### src/rtl/conv_pkg.sv
// ---------------------------------------------------------------------------
// conv_pkg
// Shared definitions for the conv layer scheduler:
//   - sched_state_t : scheduler FSM state encoding
//   - NUM_LAYERS_DEF: default number of conv layers per run
//   - DRAIN_CYCLES  : engine pipeline depth after eng_valid
//   - LAYER_WBASE / LAYER_BBASE : per-layer weight/bias base addresses
//   - layer_wbase() / layer_bbase() : lookup helpers
// ---------------------------------------------------------------------------
package conv_pkg;

    typedef enum logic [2:0] {
        ST_IDLE  = 3'd0,
        ST_LOAD  = 3'd1,
        ST_ARM   = 3'd2,
        ST_RUN   = 3'd3,
        ST_DRAIN = 3'd4,
        ST_NEXT  = 3'd5,
        ST_FIN   = 3'd6,
        ST_ERR   = 3'd7
    } sched_state_t;

    localparam int NUM_LAYERS_DEF = 4;
    localparam int DRAIN_CYCLES   = 4;

    // Each layer owns 9 weight words (3x3 kernel) and 3 bias words
    // (one per channel); element i belongs to layer i.
    localparam logic [3:0][6:0] LAYER_WBASE = {7'd27, 7'd18, 7'd9, 7'd0};
    localparam logic [3:0][4:0] LAYER_BBASE = {5'd9, 5'd6, 5'd3, 5'd0};

    function automatic logic [6:0] layer_wbase(input logic [1:0] idx);
        return LAYER_WBASE[idx];
    endfunction

    function automatic logic [4:0] layer_bbase(input logic [1:0] idx);
        return LAYER_BBASE[idx];
    endfunction

endpackage

### src/rtl/conv_wport_mux.sv
// ---------------------------------------------------------------------------
// conv_wport_mux
// Combinational arbiter for the shared SRAM bank write port.
// Ports:
//   i_host_gnt            host currently owns the port (wins over engine)
//   i_eng_own             scheduler is in a phase where the engine may write
//   i_host_wen/waddr/wdata host loader write request
//   i_eng_wen/waddr/wdata  conv engine write request
//   o_wen/o_waddr/o_wdata  muxed write port (wen active-low per bank)
// Requests from the side that does not own the port are simply dropped.
// ---------------------------------------------------------------------------
module conv_wport_mux #(
    parameter int DATA_BW = 270
) (
    input  logic               i_host_gnt,
    input  logic               i_eng_own,
    input  logic [3:0]         i_host_wen,
    input  logic [10:0]        i_host_waddr,
    input  logic [DATA_BW-1:0] i_host_wdata,
    input  logic [3:0]         i_eng_wen,
    input  logic [10:0]        i_eng_waddr,
    input  logic [DATA_BW-1:0] i_eng_wdata,
    output logic [3:0]         o_wen,
    output logic [10:0]        o_waddr,
    output logic [DATA_BW-1:0] o_wdata
);

    always_comb begin
        o_wen   = 4'hF;
        o_waddr = '0;
        o_wdata = '0;
        if (i_host_gnt) begin
            o_wen   = i_host_wen;
            o_waddr = i_host_waddr;
            o_wdata = i_host_wdata;
        end else if (i_eng_own) begin
            o_wen   = i_eng_wen;
            o_waddr = i_eng_waddr;
            o_wdata = i_eng_wdata;
        end
    end

endmodule

### src/rtl/conv_layer_sched.sv
// ---------------------------------------------------------------------------
// conv_layer_sched
// Sequences NUM_LAYERS conv layers through a single conv engine: host load,
// engine arm (reset + enable), run with watchdog, pipeline drain, next layer.
// Ports:
//   clk, rst_n                 clock, synchronous active-low reset
//   start                      begin a run (from IDLE or ERR)
//   host_load_done             host finished loading activations/weights
//   host_wen/waddr/wdata       host loader write request
//   host_gnt                   host owns the bank write port
//   eng_rst_n, eng_enable      conv engine reset (active-low) and start
//   eng_valid                  engine finished (level)
//   eng_wen/waddr/wdata        engine write request
//   sram_wen/waddr/wdata       muxed bank write port (combinational)
//   cfg_layer/wbase/bbase      current layer and its weight/bias bases
//   busy, done, err            status: active, run-complete pulse, sticky error
// All outputs except the sram_* mux are registered; they are decoded from
// the next state so they line up with the state register cycle for cycle.
// ---------------------------------------------------------------------------
module conv_layer_sched
    import conv_pkg::*;
#(
    parameter int          NUM_LAYERS = NUM_LAYERS_DEF,
    parameter int          DATA_BW    = 270,
    parameter logic [15:0] WDOG_MAX   = 16'd4000
) (
    input  logic               clk,
    input  logic               rst_n,
    input  logic               start,
    input  logic               host_load_done,
    input  logic [3:0]         host_wen,
    input  logic [10:0]        host_waddr,
    input  logic [DATA_BW-1:0] host_wdata,
    output logic               host_gnt,
    output logic               eng_rst_n,
    output logic               eng_enable,
    input  logic               eng_valid,
    input  logic [3:0]         eng_wen,
    input  logic [10:0]        eng_waddr,
    input  logic [DATA_BW-1:0] eng_wdata,
    output logic [3:0]         sram_wen,
    output logic [10:0]        sram_waddr,
    output logic [DATA_BW-1:0] sram_wdata,
    output logic [1:0]         cfg_layer,
    output logic [6:0]         cfg_wbase,
    output logic [4:0]         cfg_bbase,
    output logic               busy,
    output logic               done,
    output logic               err
);

    localparam logic [1:0] LAST_LAYER = 2'(NUM_LAYERS - 1);
    localparam logic [1:0] DRAIN_LAST = 2'(DRAIN_CYCLES - 1);

    sched_state_t r_state;
    sched_state_t w_state_nxt;
    logic [1:0]   r_phase;
    logic [1:0]   w_phase_nxt;
    logic [1:0]   r_layer;
    logic [1:0]   w_layer_nxt;
    logic [15:0]  r_wdog;
    logic         w_wdog_expire;
    logic         w_eng_own;

    logic         r_host_gnt;
    logic         r_eng_rst_n;
    logic         r_eng_enable;
    logic         r_busy;
    logic         r_done;
    logic         r_err;
    logic [6:0]   r_cfg_wbase;
    logic [4:0]   r_cfg_bbase;

    logic         w_host_gnt_nxt;
    logic         w_eng_rst_n_nxt;
    logic         w_eng_enable_nxt;
    logic         w_busy_nxt;
    logic         w_done_nxt;
    logic         w_err_nxt;

    // Expiry fires on the RUN cycle in which the count would reach WDOG_MAX,
    // so RUN lasts exactly WDOG_MAX cycles without eng_valid.
    assign w_wdog_expire = ({1'b0, r_wdog} + 17'd1) >= {1'b0, WDOG_MAX};

    // r_phase counts cycles spent in the current state; ARM and DRAIN use it
    // for their fixed lengths. eng_valid wins over watchdog expiry in RUN.
    always_comb begin
        w_state_nxt = r_state;
        w_layer_nxt = r_layer;
        case (r_state)
            ST_IDLE: begin
                if (start) begin
                    w_state_nxt = ST_LOAD;
                    w_layer_nxt = '0;
                end
            end
            ST_LOAD: begin
                if (host_load_done) w_state_nxt = ST_ARM;
            end
            ST_ARM: begin
                if (r_phase == 2'd1) w_state_nxt = ST_RUN;
            end
            ST_RUN: begin
                if (eng_valid)          w_state_nxt = ST_DRAIN;
                else if (w_wdog_expire) w_state_nxt = ST_ERR;
            end
            ST_DRAIN: begin
                if (r_phase == DRAIN_LAST) w_state_nxt = ST_NEXT;
            end
            ST_NEXT: begin
                if (r_layer == LAST_LAYER) begin
                    w_state_nxt = ST_FIN;
                end else begin
                    w_state_nxt = ST_ARM;
                    w_layer_nxt = r_layer + 2'd1;
                end
            end
            ST_FIN: begin
                w_state_nxt = ST_IDLE;
            end
            ST_ERR: begin
                if (start) begin
                    w_state_nxt = ST_LOAD;
                    w_layer_nxt = '0;
                end
            end
            default: begin
                w_state_nxt = ST_IDLE;
            end
        endcase

        w_phase_nxt = (w_state_nxt == r_state) ? r_phase + 2'd1 : 2'd0;

        // Engine is held in reset everywhere except the second ARM cycle,
        // RUN and DRAIN (engine keeps its results and the port while draining).
        w_eng_enable_nxt = ((w_state_nxt == ST_ARM) && (w_phase_nxt == 2'd1))
                           || (w_state_nxt == ST_RUN);
        w_eng_rst_n_nxt  = w_eng_enable_nxt || (w_state_nxt == ST_DRAIN);
        w_host_gnt_nxt   = (w_state_nxt == ST_LOAD) || (w_state_nxt == ST_ERR);
        w_busy_nxt       = (w_state_nxt != ST_IDLE) && (w_state_nxt != ST_ERR);
        w_done_nxt       = (w_state_nxt == ST_FIN);
        w_err_nxt        = (w_state_nxt == ST_ERR);
    end

    // State, counters, configuration and registered outputs.
    always_ff @(posedge clk) begin
        if (!rst_n) begin
            r_state      <= ST_IDLE;
            r_phase      <= '0;
            r_layer      <= '0;
            r_wdog       <= '0;
            r_host_gnt   <= 1'b0;
            r_eng_rst_n  <= 1'b0;
            r_eng_enable <= 1'b0;
            r_busy       <= 1'b0;
            r_done       <= 1'b0;
            r_err        <= 1'b0;
            r_cfg_wbase  <= '0;
            r_cfg_bbase  <= '0;
        end else begin
            r_state      <= w_state_nxt;
            r_phase      <= w_phase_nxt;
            r_layer      <= w_layer_nxt;
            r_host_gnt   <= w_host_gnt_nxt;
            r_eng_rst_n  <= w_eng_rst_n_nxt;
            r_eng_enable <= w_eng_enable_nxt;
            r_busy       <= w_busy_nxt;
            r_done       <= w_done_nxt;
            r_err        <= w_err_nxt;
            r_cfg_wbase  <= layer_wbase(w_layer_nxt);
            r_cfg_bbase  <= layer_bbase(w_layer_nxt);
            if ((w_state_nxt == ST_ARM) && (r_state != ST_ARM)) begin
                r_wdog <= '0;
            end else if ((r_state == ST_RUN) && (r_wdog != 16'hFFFF)) begin
                r_wdog <= r_wdog + 16'd1;
            end
        end
    end

    assign w_eng_own = (r_state == ST_ARM) || (r_state == ST_RUN)
                       || (r_state == ST_DRAIN);

    conv_wport_mux #(
        .DATA_BW (DATA_BW)
    ) u_wport_mux (
        .i_host_gnt   (r_host_gnt),
        .i_eng_own    (w_eng_own),
        .i_host_wen   (host_wen),
        .i_host_waddr (host_waddr),
        .i_host_wdata (host_wdata),
        .i_eng_wen    (eng_wen),
        .i_eng_waddr  (eng_waddr),
        .i_eng_wdata  (eng_wdata),
        .o_wen        (sram_wen),
        .o_waddr      (sram_waddr),
        .o_wdata      (sram_wdata)
    );

    assign host_gnt   = r_host_gnt;
    assign eng_rst_n  = r_eng_rst_n;
    assign eng_enable = r_eng_enable;
    assign busy       = r_busy;
    assign done       = r_done;
    assign err        = r_err;
    assign cfg_layer  = r_layer;
    assign cfg_wbase  = r_cfg_wbase;
    assign cfg_bbase  = r_cfg_bbase;

endmodule

### config.mk
export PLATFORM = asap7
export DESIGN_NAME = conv_layer_sched
export DESIGN_NICKNAME = d
export VERILOG_FILES = /design/src/rtl/conv_pkg.sv /design/src/rtl/conv_wport_mux.sv /design/src/rtl/conv_layer_sched.sv
export SDC_FILE = /design/constraint.sdc
export NUM_CORES = 1
export LEC_CHECK = 0
export ABC_AREA = 1
export BUFFER_PORTS_ARGS = -buffer_cell BUFx2_ASAP7_75t_R
export CORE_AREA = 1 1 29.3 29.5
export CORNER = BC
export DETAILED_ROUTE_END_ITERATION = 16
export DIE_AREA = 0 0 30.3 30.5
export PLACE_DENSITY = 0.39
export RECOVER_POWER = 25
export SYNTH_ARGS = -nofsm -noshare
export SYNTH_HDL_FRONTEND = slang
export SYNTH_SLANG_ARGS = --single-unit
### constraint.sdc
# times in ps, capacitances in fF
create_clock -name clk -period 329 [get_ports clk]
set_clock_uncertainty 10 [all_clocks]
set_input_delay 16.45 -clock clk [delete_from_list [all_inputs] [get_ports clk]]
set_output_delay 16.45 -clock clk [all_outputs]
set_load 1 [all_outputs]
After elaboration in Yosys (flattened, before gate mapping)
Index checks and enable logic that the tools add are counted.
{ "op_classes": {"n_addsub": 4, "mul": 0, "div_mod_pow": 0, "n_lt_le_gt_ge": 2, "n_eq_ne": 21, "n_shift": 0, "muxes": 22, "bitwise_logic": 1, "reduce_logical": 13} }
{ "op_table": {"columns": ["operator", "count"], "rows": [
  ["270-bit two-way mux", 2],
  ["11-bit two-way mux", 2],
  ["3-bit == test, second input constant", 7],
  ["3-bit two-way mux", 7],
  ["3-bit one-hot mux with 7 select lines", 1],
  ["16-bit by 1-bit adder with 17-bit output, second input constant", 1],
  ["17-bit by 12-bit greater-or-equal comparator with 1-bit output, second input constant", 1],
  ["16-bit by 1-bit adder with 16-bit output, second input constant", 1],
  ["16-bit inequality test, second input constant", 1],
  ["7-bit binary-select mux with 2-bit select", 1],
  ["3-bit by 2-bit == test with 1-bit output, second input constant", 4],
  ["5-bit binary-select mux with 2-bit select", 1],
  ["4-bit two-way mux", 2],
  ["7-bit two-way mux", 1],
  ["3-bit by 1-bit == test with 1-bit output, second input constant", 2],
  ["2-bit two-way mux", 3],
  ["1-bit logical OR", 5],
  ["5-bit two-way mux", 1],
  ["2-bit by 1-bit adder with 2-bit output, second input constant", 2],
  ["2-bit by 1-bit == test with 1-bit output, second input constant", 2],
  ["2-bit == test, second input constant", 2],
  ["1-bit logical AND", 4],
  ["2-bit one-hot mux with 2 select lines", 1],
  ["2-bit OR reduction", 2],
  ["7 further kinds", 7]
]} }
{ "totals": {"reg_bits": 41, "latch_bits": 0, "ramBits": 0, "mem_bits_ro": 0, "input_bits": 575, "out_inout_bits": 305, "word_cells": 75, "n_memories": 0} }

Depth between registers and ports, before layout
Gate-level depths: netlist (run 1).
{ "depth": {"word_depth": 11, "mapped_depth": 13, "depth_no_buf": 13} }

By module
A second synthesis (run 1) with hierarchy kept.
{ "unflattened": {"cells_unflattened": 1170, "hier_area_um2": 106.711} }
{ "modules_own_cells": {"columns": ["mod", "n_inst", "cells_each", "area_per_inst_um2", "seq_area_each_um2"], "rows": [
  ["conv_wport_mux", 1, 921, 76.691, 0.000],
  ["conv_layer_sched", 1, 249, 30.020, 9.331]
]} }

Worst setup path after synthesis (run 1)
No wires, ideal clock.
{ "synth_path": {"path_kind": "register -> register", "startpoint": "reg r_wdog[4]", "endpoint": "reg r_wdog[13]", "setup_time_ps": 11.1, "arrival_ps": 253.0, "required_ps": 307.9, "setup_slack_ps": 54.9, "path_stages_with_launch": 13, "path_buffers": 1, "synth_period_minus_slack_ps": 274.1, "cell_sequence": "DFFHQNx1 NOR2x1 NAND2x2 NOR2x2 AND2x4 NAND2x2 AND2x4 OAI21x1 AOI21x1 NAND3x1 OAI21x1 BUFx12f AOI21x1"} }
{ "synth_via": {"elab_chain_len": 8, "elab_cells_between_ends": 11, "cone_classes": "add/sub (2); order compare (1); eq/ne (2); mux (3); reduce/logical (3)"} }
{ "synth_rtl": {"columns": ["element", "line_no", "rtl"], "rows": [
  ["start: declaration", "conv_layer_sched.sv:61", "logic [15:0] r_wdog;"],
  ["start signal: assignment", "conv_layer_sched.sv:175", "r_wdog <= r_wdog + 16'd1;"],
  ["16-bit by 1-bit adder with 17-bit output", "conv_layer_sched.sv:83", "assign w_wdog_expire = ({1'b0, r_wdog} + 17'd1) >= {1'b0, WDOG_MAX};"],
  ["17-bit by 12-bit greater-or-equal comparator with 1-bit output", "conv_layer_sched.sv:83", null],
  ["3-bit two-way mux", "conv_layer_sched.sv:105", "else if (w_wdog_expire) w_state_nxt = ST_ERR;"],
  ["3-bit two-way mux", "conv_layer_sched.sv:104", "if (eng_valid) w_state_nxt = ST_DRAIN;"],
  ["3-bit one-hot mux with 7 select lines", "conv_layer_sched.sv:90", "case (r_state)"],
  ["3-bit by 2-bit == test with 1-bit output", "conv_layer_sched.sv:172", "if ((w_state_nxt == ST_ARM) && (r_state != ST_ARM)) begin"],
  ["1-bit logical AND", "conv_layer_sched.sv:172", null],
  ["2-bit OR reduction (no source line)", null, null]
]} }
Parallel ways exist; a longest one is shown, timed or not.
A chain may end at the register's enable or synchronous reset.

Worst setup path after layout (run 1)
{ "layout_path": {"startpoint": "reg r_state[2]", "endpoint": "out sram_wdata[105]"} }
{ "layout_via": {"elab_chain_len": 5, "elab_cells_between_ends": 7, "cone_classes": "eq/ne (3); mux (2); reduce/logical (2)"} }
{ "layout_rtl": {"columns": ["element", "line_no", "rtl"], "rows": [
  ["start: declaration", "conv_layer_sched.sv:55", "sched_state_t r_state;"],
  ["start signal: assignment", "conv_layer_sched.sv:161", "r_state <= w_state_nxt;"],
  ["3-bit by 2-bit == test with 1-bit output", "conv_layer_sched.sv:180", "assign w_eng_own = (r_state == ST_ARM) || (r_state == ST_RUN)"],
  ["1-bit logical OR", "conv_layer_sched.sv:180", null],
  ["1-bit logical OR (*)", "conv_layer_sched.sv:181", "|| (r_state == ST_DRAIN);"],
  ["270-bit two-way mux (*)", "conv_wport_mux.sv:36", "end else if (i_eng_own) begin"],
  ["270-bit two-way mux (*)", "conv_wport_mux.sv:32", "if (i_host_gnt) begin"],
  ["end: declaration", "conv_layer_sched.sv:43", "output logic [DATA_BW-1:0] sram_wdata,"]
]} }
Mark *: on every way between the ends. The rest lies on a longest branch, timed or not.

==> run_results.csv, run 1 <==
group,metric,value,unit
status,status,"finished, final reports clean",
clock_network,cts_sinks,32,
final_layout,final_nets,2281,
routing,firstDrtPassIters,4,
pwr,power_frac_comb,71.8,%
final_layout,register_area,9.36,sq um
synthesis,postSynth.asyncResetShare,0,%
final_layout,antenna_cells,0,
clock_network,cts_tree,"built",
final_layout,multi_input_area,65.3,sq um
global_route,grt_pass1_wl,9.34,mm
global_route,grt_pass1_vias,12600,
floorplan,start_util,10.6,%
synthesis,synth_compound_area_share,35.6,%
sta,fin_crit,315,ps
synthesis,synth-simple-area-share,40.8,%
floorplan,die_x,30.3,microns
critical_path,startpoint_type,"flip-flop",
final_layout,final_util,19.1,%
clock_network,clk_latency,36,ps
placement,io_buffers,875,
routing,drt_iter0_markers,323,
global_route,grt_max_degree,68,
routing,drc_errors,0,
clock_network,htree_levels,2,
pwr,swShare,39.9,%
sta,period_share,95.8,%
synthesis,yosysMostFrequentCell,"AO21x1",
global_route,grt_use_total,8.64,%
final_layout,stdcell_area,153,sq um
floorplan,coreArea,801,sq um
synthesis,ys.flop_type,"DFFHQNx1",
critical_path,crit_type,"flip-flop to output pin",
critical_path,cp_data_required_time,303,ps
sta,rsz0062_at_grt,"no",
final_layout,layout-drive-gt1-share,56.5,%
clock_network,clk_pin_slew,12,ps
synthesis,syn_area_per_cell,0.0947,sq um
final_layout,fill_cells,3755,
placement,place_area,152,sq um
sta,slew_headroom,53.0,%
routing,antenna_left,0,
pwr,internal_power,0.665,mW
clock_network,clock_path_buffers,2,
critical_path,critical-path-max-stage-delay,51,ps
synthesis,synth_area_leaders,"AO21x1 30%, AND3x1 30%, DFFHQNx1 11%",
synthesis,ys_warn_count,1,
synthesis,syn-cell-area,84.9,sq um
synthesis,yosys.area.top_type,"AO21x1",
synthesis,ys_seq_elements,32,
critical_path,ff2ff_path_depth,11,
sta,max_freq,3170,MHz
sta,worst_pin_slew,150,ps
final_layout,fin_cells,1970,
floorplan,rows,105,
synthesis,synth_comb_area_leader,"simple AND/OR/NAND/NOR gates",
pwr,power_leakage,104,nW
floorplan,fp.dieH,30.5,microns
synthesis,synth_top_area_share,30.4,%
placement,dpl.hpwl,6.24,mm
routing,wl_per_cell,3.62,microns
sta,setup_viol,0,
pwr,switchingPower,0.441,mW
pwr,power_density,7250,nW/um^2
clock_network,clock-root-buffer,"BUFx8",
synthesis,synth-xor-area-share,0.945,%
routing,detail_route.wirelength,7.13,mm
synthesis,synth_commonest_cells,"295 x AO21x1, 290 x AND3x1, 104 x BUFx2, 41 x INVx1, 32 x DFFHQNx1",
pwr,ir_drop,0.00220,V
synthesis,synth_cells,896,
floorplan,die_area,924,sq um
pwr,p_total,1.11,mW
synthesis,synth_fa_ha_area_share,0,%
clock_network,cts_buffers,5,
floorplan,io_pins,880,
critical_path,crit_fanout,37,
critical_path,critPathSlowestCell,"DFFHQNx1",
placement,dp.cells,1960,
sta,finalHoldViolations,0,
routing,vias,13500,
worst_hold_path,min_path_type,"primary input to flip-flop",
sta,finalSetupTns,0,ps
worst_hold_path,min_path_cells,4,
pwr,pwr-share-seq,14.5,%
sta,drv_slew,0,
critical_path,path_cells,"INVx2, AND3x1, NOR2x1, INVx5, BUFx6f, AND3x1, AO21x1, BUFx2",
pwr,p_clk_share,13.6,%
critical_path,critical_path.most_common_cell,"AND3x1",
critical_path,arrival,289,ps
critical_path,endpoint_kind,"output pin",
placement,gp_congestion,0.655,
routing,viasPerCell,6.87,
global_route,grt_overflow,0,
job,cap_violations,0,
synthesis,ys_seq_area_share,11.0,%
final_layout,syn_to_final_growth,79.9,%
synthesis,yosysUniqueCellTypes,31,
-- power by group through the flow --
stage	combinational, mW	sequential, mW	clock (mW)
floorplan	0.402	0.163	0
global placement	0.804	0.166	0
detailed placement	0.802	0.166	0
CTS	0.806	0.162	0.154
global route	0.834	0.162	0.159
finish	0.795	0.161	0.151
-- placed cells by master, fill, tap and decap left out, drive strengths merged --
cell | netlist | routed
OR5 | 1 | 1
OR2 | 2 | 2
NAND3 | 3 | 3
INV | 42 | 43
AOI211 | 2 | 2
OA211 | 2 | 2
DFFHQN | 32 | 32
XOR2 | 4 | 4
XNOR2 | 1 | 1
AND3 | 291 | 291
AND2 | 19 | 19
AND5 | 1 | 1
NOR2 | 32 | 32
NOR3 | 6 | 6
NAND2 | 19 | 19
BUF | 106 | 913
OA21 | 11 | 11
TIELO | 1 | 4
OAI21 | 5 | 5
AND4 | 3 | 3
AOI21 | 16 | 16
AO21 | 295 | 295
AO22 | 2 | 2
-- worst paths after layout --
kind / startpoint / end / slack, ps
max: r_state[2] / sram_wdata[105] / 14
min: start / cfg_wbase[1] / 7
max reg2reg: r_wdog[4] / r_wdog[12] / 36
min reg2reg: r_phase[0] / r_phase[0] / 36
-- flip-flops by register name (all words and copies together), names as in the netlist, 2 cells and up --
| name | flops |
|---|---|
| cfg_bbase | 3 |
| r_phase | 2 |
| r_state | 3 |
| r_wdog | 16 |
-- metrics by stage --
step           worst slack (ps)  hold slack, ps
5_1_grt                    2.38            8.10
3_5_place_dp               31.7            35.0
4_1_cts                   0.984            6.87
2_1_floorplan              54.9            15.1
3_3_place_gp               32.5            34.9
6_report                   14.0            6.86
-- kinds of logic (layout without fill, tap and decap cells) --
group                  after synthesis  in the layout
AND/OR/NAND/NOR                    377            377
AO/OA/AOI/OAI                      333            333
buffers and inverters              148            956
flip-flops                          32             32
XOR/XNOR                             5              5
other                                1              4
-- worst max-delay path: cells and delay by family (launching register included) --
kind	cells	cell delay (ps)
buffers and inverters	4	78
flip-flops	1	51
AO/OA/AOI/OAI	1	14
AND/OR/NAND/NOR	3	78
-- metal layers --
layer  global-route usage [%]  vias to the layer above  wire, microns
M5                       7.66                        2           1110
M4                       6.40                      564           1110
M7                          0                        -              0
M1                          -                     4805              -
M3                       13.6                     1387           2580
M2                       16.0                     6770           2330
M6                          0                        0              0
-- cell type report --
type                       count  area share [%]
timing repair buffer         906            43.9
multi-input combinational    715            42.8
sequential                    32            6.13
tap                          263            5.02
inverter                      42            1.26
clock buffer                   7           0.773
tie                            4           0.115
clock inverter                 1          0.0477
-- repair_timing --
action | in CTS | in global routing
setup buffers | 0 | 1
gates resized for setup | 4 | 3
hold endpoints to repair | 6 | 0
hold buffers | 1 | 0
endpoints found under the setup margin | 56 | 198
No activity file was read; power rests on OpenSTA's default activity.
==> inputs of run 2 (changes only) <==
--- a/config.mk
+++ b/config.mk
@@ -11,8 +11,10 @@
 export CORNER = BC
 export DETAILED_ROUTE_END_ITERATION = 16
 export DIE_AREA = 0 0 30.3 30.5
+export GPL_ROUTABILITY_DRIVEN = 0
 export PLACE_DENSITY = 0.39
 export RECOVER_POWER = 25
+export REMOVE_ABC_BUFFERS = 1
 export SYNTH_ARGS = -nofsm -noshare
 export SYNTH_HDL_FRONTEND = slang
 export SYNTH_SLANG_ARGS = --single-unit
==> run 2 against run 1 <==
  * Critical path depth stayed put
  * Worst setup slack better by 2.8 ps
  * Sequential power hardly changed
  * Sequential share of layout area hardly changed
  * Non-clock buffer count is 3 higher
  * Register-to-register slack worse by 14 ps
  * Cell area is 0.29% higher
  * Core utilization is 0.055 points higher
  * Sequential cell count stayed put
  * First-iteration DRC count is 3.4% higher
==> run_results.csv, run 2 (synthesized netlist as in run 1, its figures left out) <==
group,metric,value,unit
pwr,ir_drop,0.00203,V
final_layout,register_area,9.36,sq um
clock_network,clock_path_buffers,2,
global_route,grt_max_degree,96,
critical_path,critPathSlowestCell,"DFFHQNx1",
routing,wl_m3,2.62,mm
final_layout,syn_to_final_growth,80.4,%
worst_hold_path,hold_start,"start",
sta,drv_slew,0,
critical_path,cp.depth,8,
routing,routedLengthm2,2.43,mm
critical_path,critPathBufInv,4,
critical_path,arrival,286,ps
global_route,grt_util_m4,5.67,%
global_route,grt_overflow,0,
floorplan,rows,105,
worst_hold_path,min_path_type,"primary input to flip-flop",
job,cap_violations,0,
critical_path,rrSetupSlack,22,ps
clock_network,clk_latency,36,ps
critical_path,crit_type,"flip-flop to output pin",
worst_hold_path,whs_endpoint,"cfg_wbase[1]",
final_layout,fill_cells,3872,
sta,worst_pin_slew,221,ps
global_route,grt_pass1_wl,9.24,mm
floorplan,fp.dieH,30.5,microns
global_route,grt.busiest_layer,"M2",
final_layout,final_util,19.1,%
floorplan,coreArea,801,sq um
floorplan,die_x,30.3,microns
floorplan,die_area,924,sq um
critical_path,endpoint_kind,"output pin",
final_layout,largest_reg_flops,16,
sta,fin_crit,312,ps
critical_path,critical-path-max-stage-delay,37,ps
sta,finalHoldViolations,0,
clock_network,cts_sinks,32,
clock_network,cts_tree,"built",
final_layout,largest_register,"r_wdog",
floorplan,io_pins,880,
placement,io_buffers,875,
pwr,power_leakage,105,nW
clock_network,clock-root-buffer,"BUFx8",
critical_path,reg2reg_from,"r_wdog[0]",
routing,firstDrtPassIters,4,
pwr,power_density,7220,nW/um^2
global_route,grt_pass1_vias,12500,
sta,max_freq,3200,MHz
final_layout,antenna_cells,0,
global_route,grt_util_m2,16.8,%
critical_path,path_cells,"INVx1, AND3x1, NOR2x1, INVx3, BUFx6f, AND3x1, AO21x1, BUFx2",
critical_path,critical_path.most_common_cell,"AND3x1",
final_layout,final_common_cell,"BUFx2",
placement,place_area,152,sq um
final_layout,multi_input_area,65.3,sq um
critical_path,crit_family,"buffers and inverters",
status,status,"finished, final reports clean",
routing,viasPerCell,6.76,
sta,slew_headroom,31.0,%
clock_network,htree_levels,2,
routing,wl_m4,1.02,mm
routing,vias,13300,
final_layout,layout-drive-gt1-share,56.5,%
final_layout,final_nets,2284,
global_route,grt_use_total,8.59,%
critical_path,startpoint_type,"flip-flop",
routing,antenna_left,0,
sta,rsz0062_at_grt,"no",
global_route,grt.m3_usage,13.8,%
routing,wl_per_cell,3.59,microns
routing,detail_route.wirelength,7.08,mm
placement,dpl.hpwl,6.25,mm
clock_network,cts_buffers,5,
critical_path,cp_data_required_time,303,ps
routing,drc_errors,0,
final_layout,stdcell_area,153,sq um
worst_hold_path,min_path_cells,4,
sta,period_share,94.9,%
final_layout,final_cell_mix,"879 x BUFx2, 295 x AO21x1, 290 x AND3x1",
critical_path,ff2ff_path_depth,12,
sta,setup_viol,0,
critical_path,r2r_end,"r_wdog[6]",
floorplan,start_util,10.6,%
routing,drt_iter0_markers,334,
critical_path,crit_fanout,54,
clock_network,clk_pin_slew,11,ps
[run 2: stage by stage]
stage | total power [mW] | hold WS, ps | cells | TNS [ps] | setup slack, ps
after floorplan | 0.676 | 6.58 | 793 | -429209 | -1501
after CTS | 1.12 | 8.11 | 1970 | 0 | 13.4
after global routing | 1.16 | 9.68 | 1972 | 0 | 0.856
after global placement | 0.977 | 34.6 | 1962 | 0 | 41.0
final | 1.11 | 8.51 | 1972 | 0 | 16.8
after detailed placement | 0.975 | 35.0 | 1962 | 0 | 43.5
[run 2: routing by layer]
layer / vias to the layer above / share of wire, %
M1: 4810 / -
M2: 6678 / 34
M3: 1314 / 37
M4: 536 / 14
M5: 2 / 14
M6: 0 / 0.014
M7: - / 0
[run 2: layout make-up]
class	instances	share of cell area, %
flip-flops and latches	32	6.11
tie cells	4	0.114
repair buffers	909	44.1
clock buffers	7	0.771
well taps	263	5.01
multi-input cells	715	42.6
inverters	42	1.23
[run 2: repair_timing]
item	in CTS	in global routing
setup buffers	0	2
hold buffers	1	0
resized for setup	0	1
setup endpoints to repair	0	18
endpoints found under the hold margin	5	0
[run 2: how the worst max path moves through the flow]
| stage | from | end | slack [ps] |
|---|---|---|---|
| floorplan | host_gnt | sram_waddr[0] | -1501 |
| global placement | r_wdog[4] | r_wdog[12] | 41 |
| detailed placement | r_wdog[4] | r_wdog[12] | 44 |
| CTS | r_state[2] | sram_wdata[21] | 13 |
| global route | r_state[2] | sram_wdata[107] | 0.9 |
| finish | r_state[2] | sram_wdata[239] | 17 |
[run 2: where the power goes]
group,leakage [nW],internal (mW),switching [mW]
clock,1.03,0.0929,0.0533
sequential,5.34,0.155,0.00681
combinational,98.2,0.420,0.378
[run 2: worst min-delay path: stages]
cell and delay (ps):
BUFx2 13, NAND2x1 8, OA21x2 12, AND2x2 15
==> inputs of run 3 (changes only) <==
--- a/config.mk
+++ b/config.mk
@@ -12,7 +12,8 @@
 export DETAILED_ROUTE_END_ITERATION = 16
 export DIE_AREA = 0 0 30.3 30.5
 export GPL_ROUTABILITY_DRIVEN = 0
-export PLACE_DENSITY = 0.39
+export GPL_TIMING_DRIVEN = 0
+export PLACE_DENSITY_LB_ADDON = 0.15
 export RECOVER_POWER = 25
 export REMOVE_ABC_BUFFERS = 1
 export SYNTH_ARGS = -nofsm -noshare
==> run 3 against run 2 <==
  * Sequential power barely moved
  * Fmax fell by 4.7%
  * Register-to-register slack barely moved
  * Sequential share of layout area fell by 0.15 points
  * Die area did not move
  * Worst setup slack got worse by 15 ps
  * Core utilization rose by 0.53 points
  * Non-clock buffer count fell by 1
  * Hold slack got worse by 0.78 ps
  * Clock power fell by 3%
==> run_results.csv, run 3 (synthesized netlist as in run 1, its figures left out) <==
group,metric,value,unit
sta,max_freq,3050,MHz
final_layout,largest_register,"r_wdog",
sta,setup_viol,0,
critical_path,startpoint_type,"flip-flop",
final_layout,largest_reg_flops,16,
clock_network,clk_pin_slew,11,ps
critical_path,crit_fanout,64,
clock_network,cts_tree,"built",
job,cap_violations,0,
floorplan,coreArea,801,sq um
routing,vias,14200,
routing,antenna_left,0,
worst_hold_path,hold_start,"start",
critical_path,endpoint_kind,"output pin",
routing,drt_iter0_markers,364,
floorplan,die_area,924,sq um
routing,firstDrtPassIters,4,
pwr,power_leakage,111,nW
clock_network,cts_sinks,32,
floorplan,rows,105,
sta,fin_hold_ws,7.73,ps
clock_network,cts_buffers,5,
sta,fin_crit,328,ps
critical_path,crit_start,"r_state[2]",
final_layout,layout-drive-gt1-share,57.3,%
routing,wl_m3,2.93,mm
pwr,power_density,7590,nW/um^2
routing,wl_m4,1.85,mm
clock_network,clock-root-buffer,"BUFx8",
global_route,grt_use_total,11.3,%
routing,viasPerCell,7.18,
final_layout,syn_to_final_growth,85.3,%
critical_path,critical-path-max-stage-delay,45,ps
sta,drv_slew,0,
sta,worst_pin_slew,116,ps
critical_path,critical_path.most_common_cell,"BUFx16f",
global_route,grt_overflow,0,
critical_path,cp_data_required_time,303,ps
final_layout,final_util,19.7,%
routing,wl_per_cell,4.74,microns
critical_path,reg2reg_from,"r_wdog[4]",
routing,detail_route.wirelength,9.36,mm
sta,period_share,99.6,%
critical_path,crit_family,"buffers and inverters",
final_layout,final_cell_mix,"866 x BUFx2, 290 x AO21x1, 289 x AND3x1",
clock_network,clk_latency,36,ps
floorplan,start_util,10.6,%
pwr,ir_drop,0.00276,V
sta,finalHoldViolations,0,
placement,dpl.hpwl,8.14,mm
global_route,grt_pass1_vias,12200,
critical_path,path_cells,"INVx3, AND3x4, NOR2x2, INVx5, BUFx16f, BUFx16f, BUFx16f, AND3x1, AO21x2, BUFx6f",
sta,rsz0062_at_grt,"yes",
floorplan,io_pins,880,
clock_network,htree_levels,2,
worst_hold_path,min_path_type,"primary input to flip-flop",
status,status,"finished, final reports clean",
global_route,grt_max_degree,73,
critical_path,critPathBufInv,6,
critical_path,crit_type,"flip-flop to output pin",
global_route,grt_pass1_wl,11.5,mm
critical_path,critPathSlowestCell,"DFFHQNx2",
critical_path,arrival,301,ps
final_layout,final_common_cell,"BUFx2",
sta,slew_headroom,63.8,%
placement,io_buffers,875,
floorplan,die_x,30.3,microns
routing,routedLengthm2,3.43,mm
final_layout,final_nets,2284,
clock_network,clock_path_buffers,2,
floorplan,fp.dieH,30.5,microns
sta,finalSetupTns,0,ps
final_layout,antenna_cells,0,
routing,drc_errors,0,
pwr,p_total,1.19,mW
-- run 3: final cells by class --
type	instances	area (sq um)
flip-flops and latches	32	9.39
repair buffers	908	71.0
repair inverters	1	0.0583
multi-input cells	715	65.9
tie cells	4	0.175
fillers	3841	643
clock buffers	8	1.18
well taps	263	7.67
inverters	42	1.98
-- run 3: per-stage QoR --
step	std cells	cell area, sq um	worst slack (ps)
3_3_place_gp	1931	148	-2694
3_5_place_dp	1944	153	-60.3
5_1_grt	1973	157	-1.98
6_report	1973	157	1.40
4_1_cts	1963	156	0.488
2_1_floorplan	793	77.0	-1501
-- run 3: tightest hold or removal path, delay by kind of cell --
kind            cells  cell delay [ps]
simple gates        2               23
buf+inv             1               13
compound gates      1               12
-- run 3: path summary, 6_finish.rpt --
kind | end | slack (ps) | cells past startpoint
worst max register to register | r_wdog[12] | 23 | 11
worst min register to register | r_phase[0] | 35 | 1
worst min-delay path | cfg_wbase[1] | 8 | 4
worst max-delay path | sram_wdata[76] | 1 | 10
-- run 3: layer usage --
| layer | vias up | track usage (%) |
|---|---|---|
| M3 | 1499 | 15.0 |
| M1 | 4811 | - |
| M7 | - | 0 |
| M5 | 16 | 7.42 |
| M2 | 7251 | 23.6 |
| M6 | 10 | 0.549 |
| M4 | 575 | 11.4 |
-- run 3: what timing repair did --
item | in CTS | in global routing
setup buffers | 6 | 6
gates resized for setup | 10 | 25
hold buffers | 1 | 0
pin swaps | 1 | 5
endpoints found under the setup margin | 242 | 202
gates cloned | 4 | 4
endpoints found under the hold margin | 5 | 0
-- run 3: power breakdown --
group / switching (mW) / internal [mW]
Combinational: 0.434 / 0.456
Clock: 0.0551 / 0.0871
Sequential: 0.00542 / 0.155
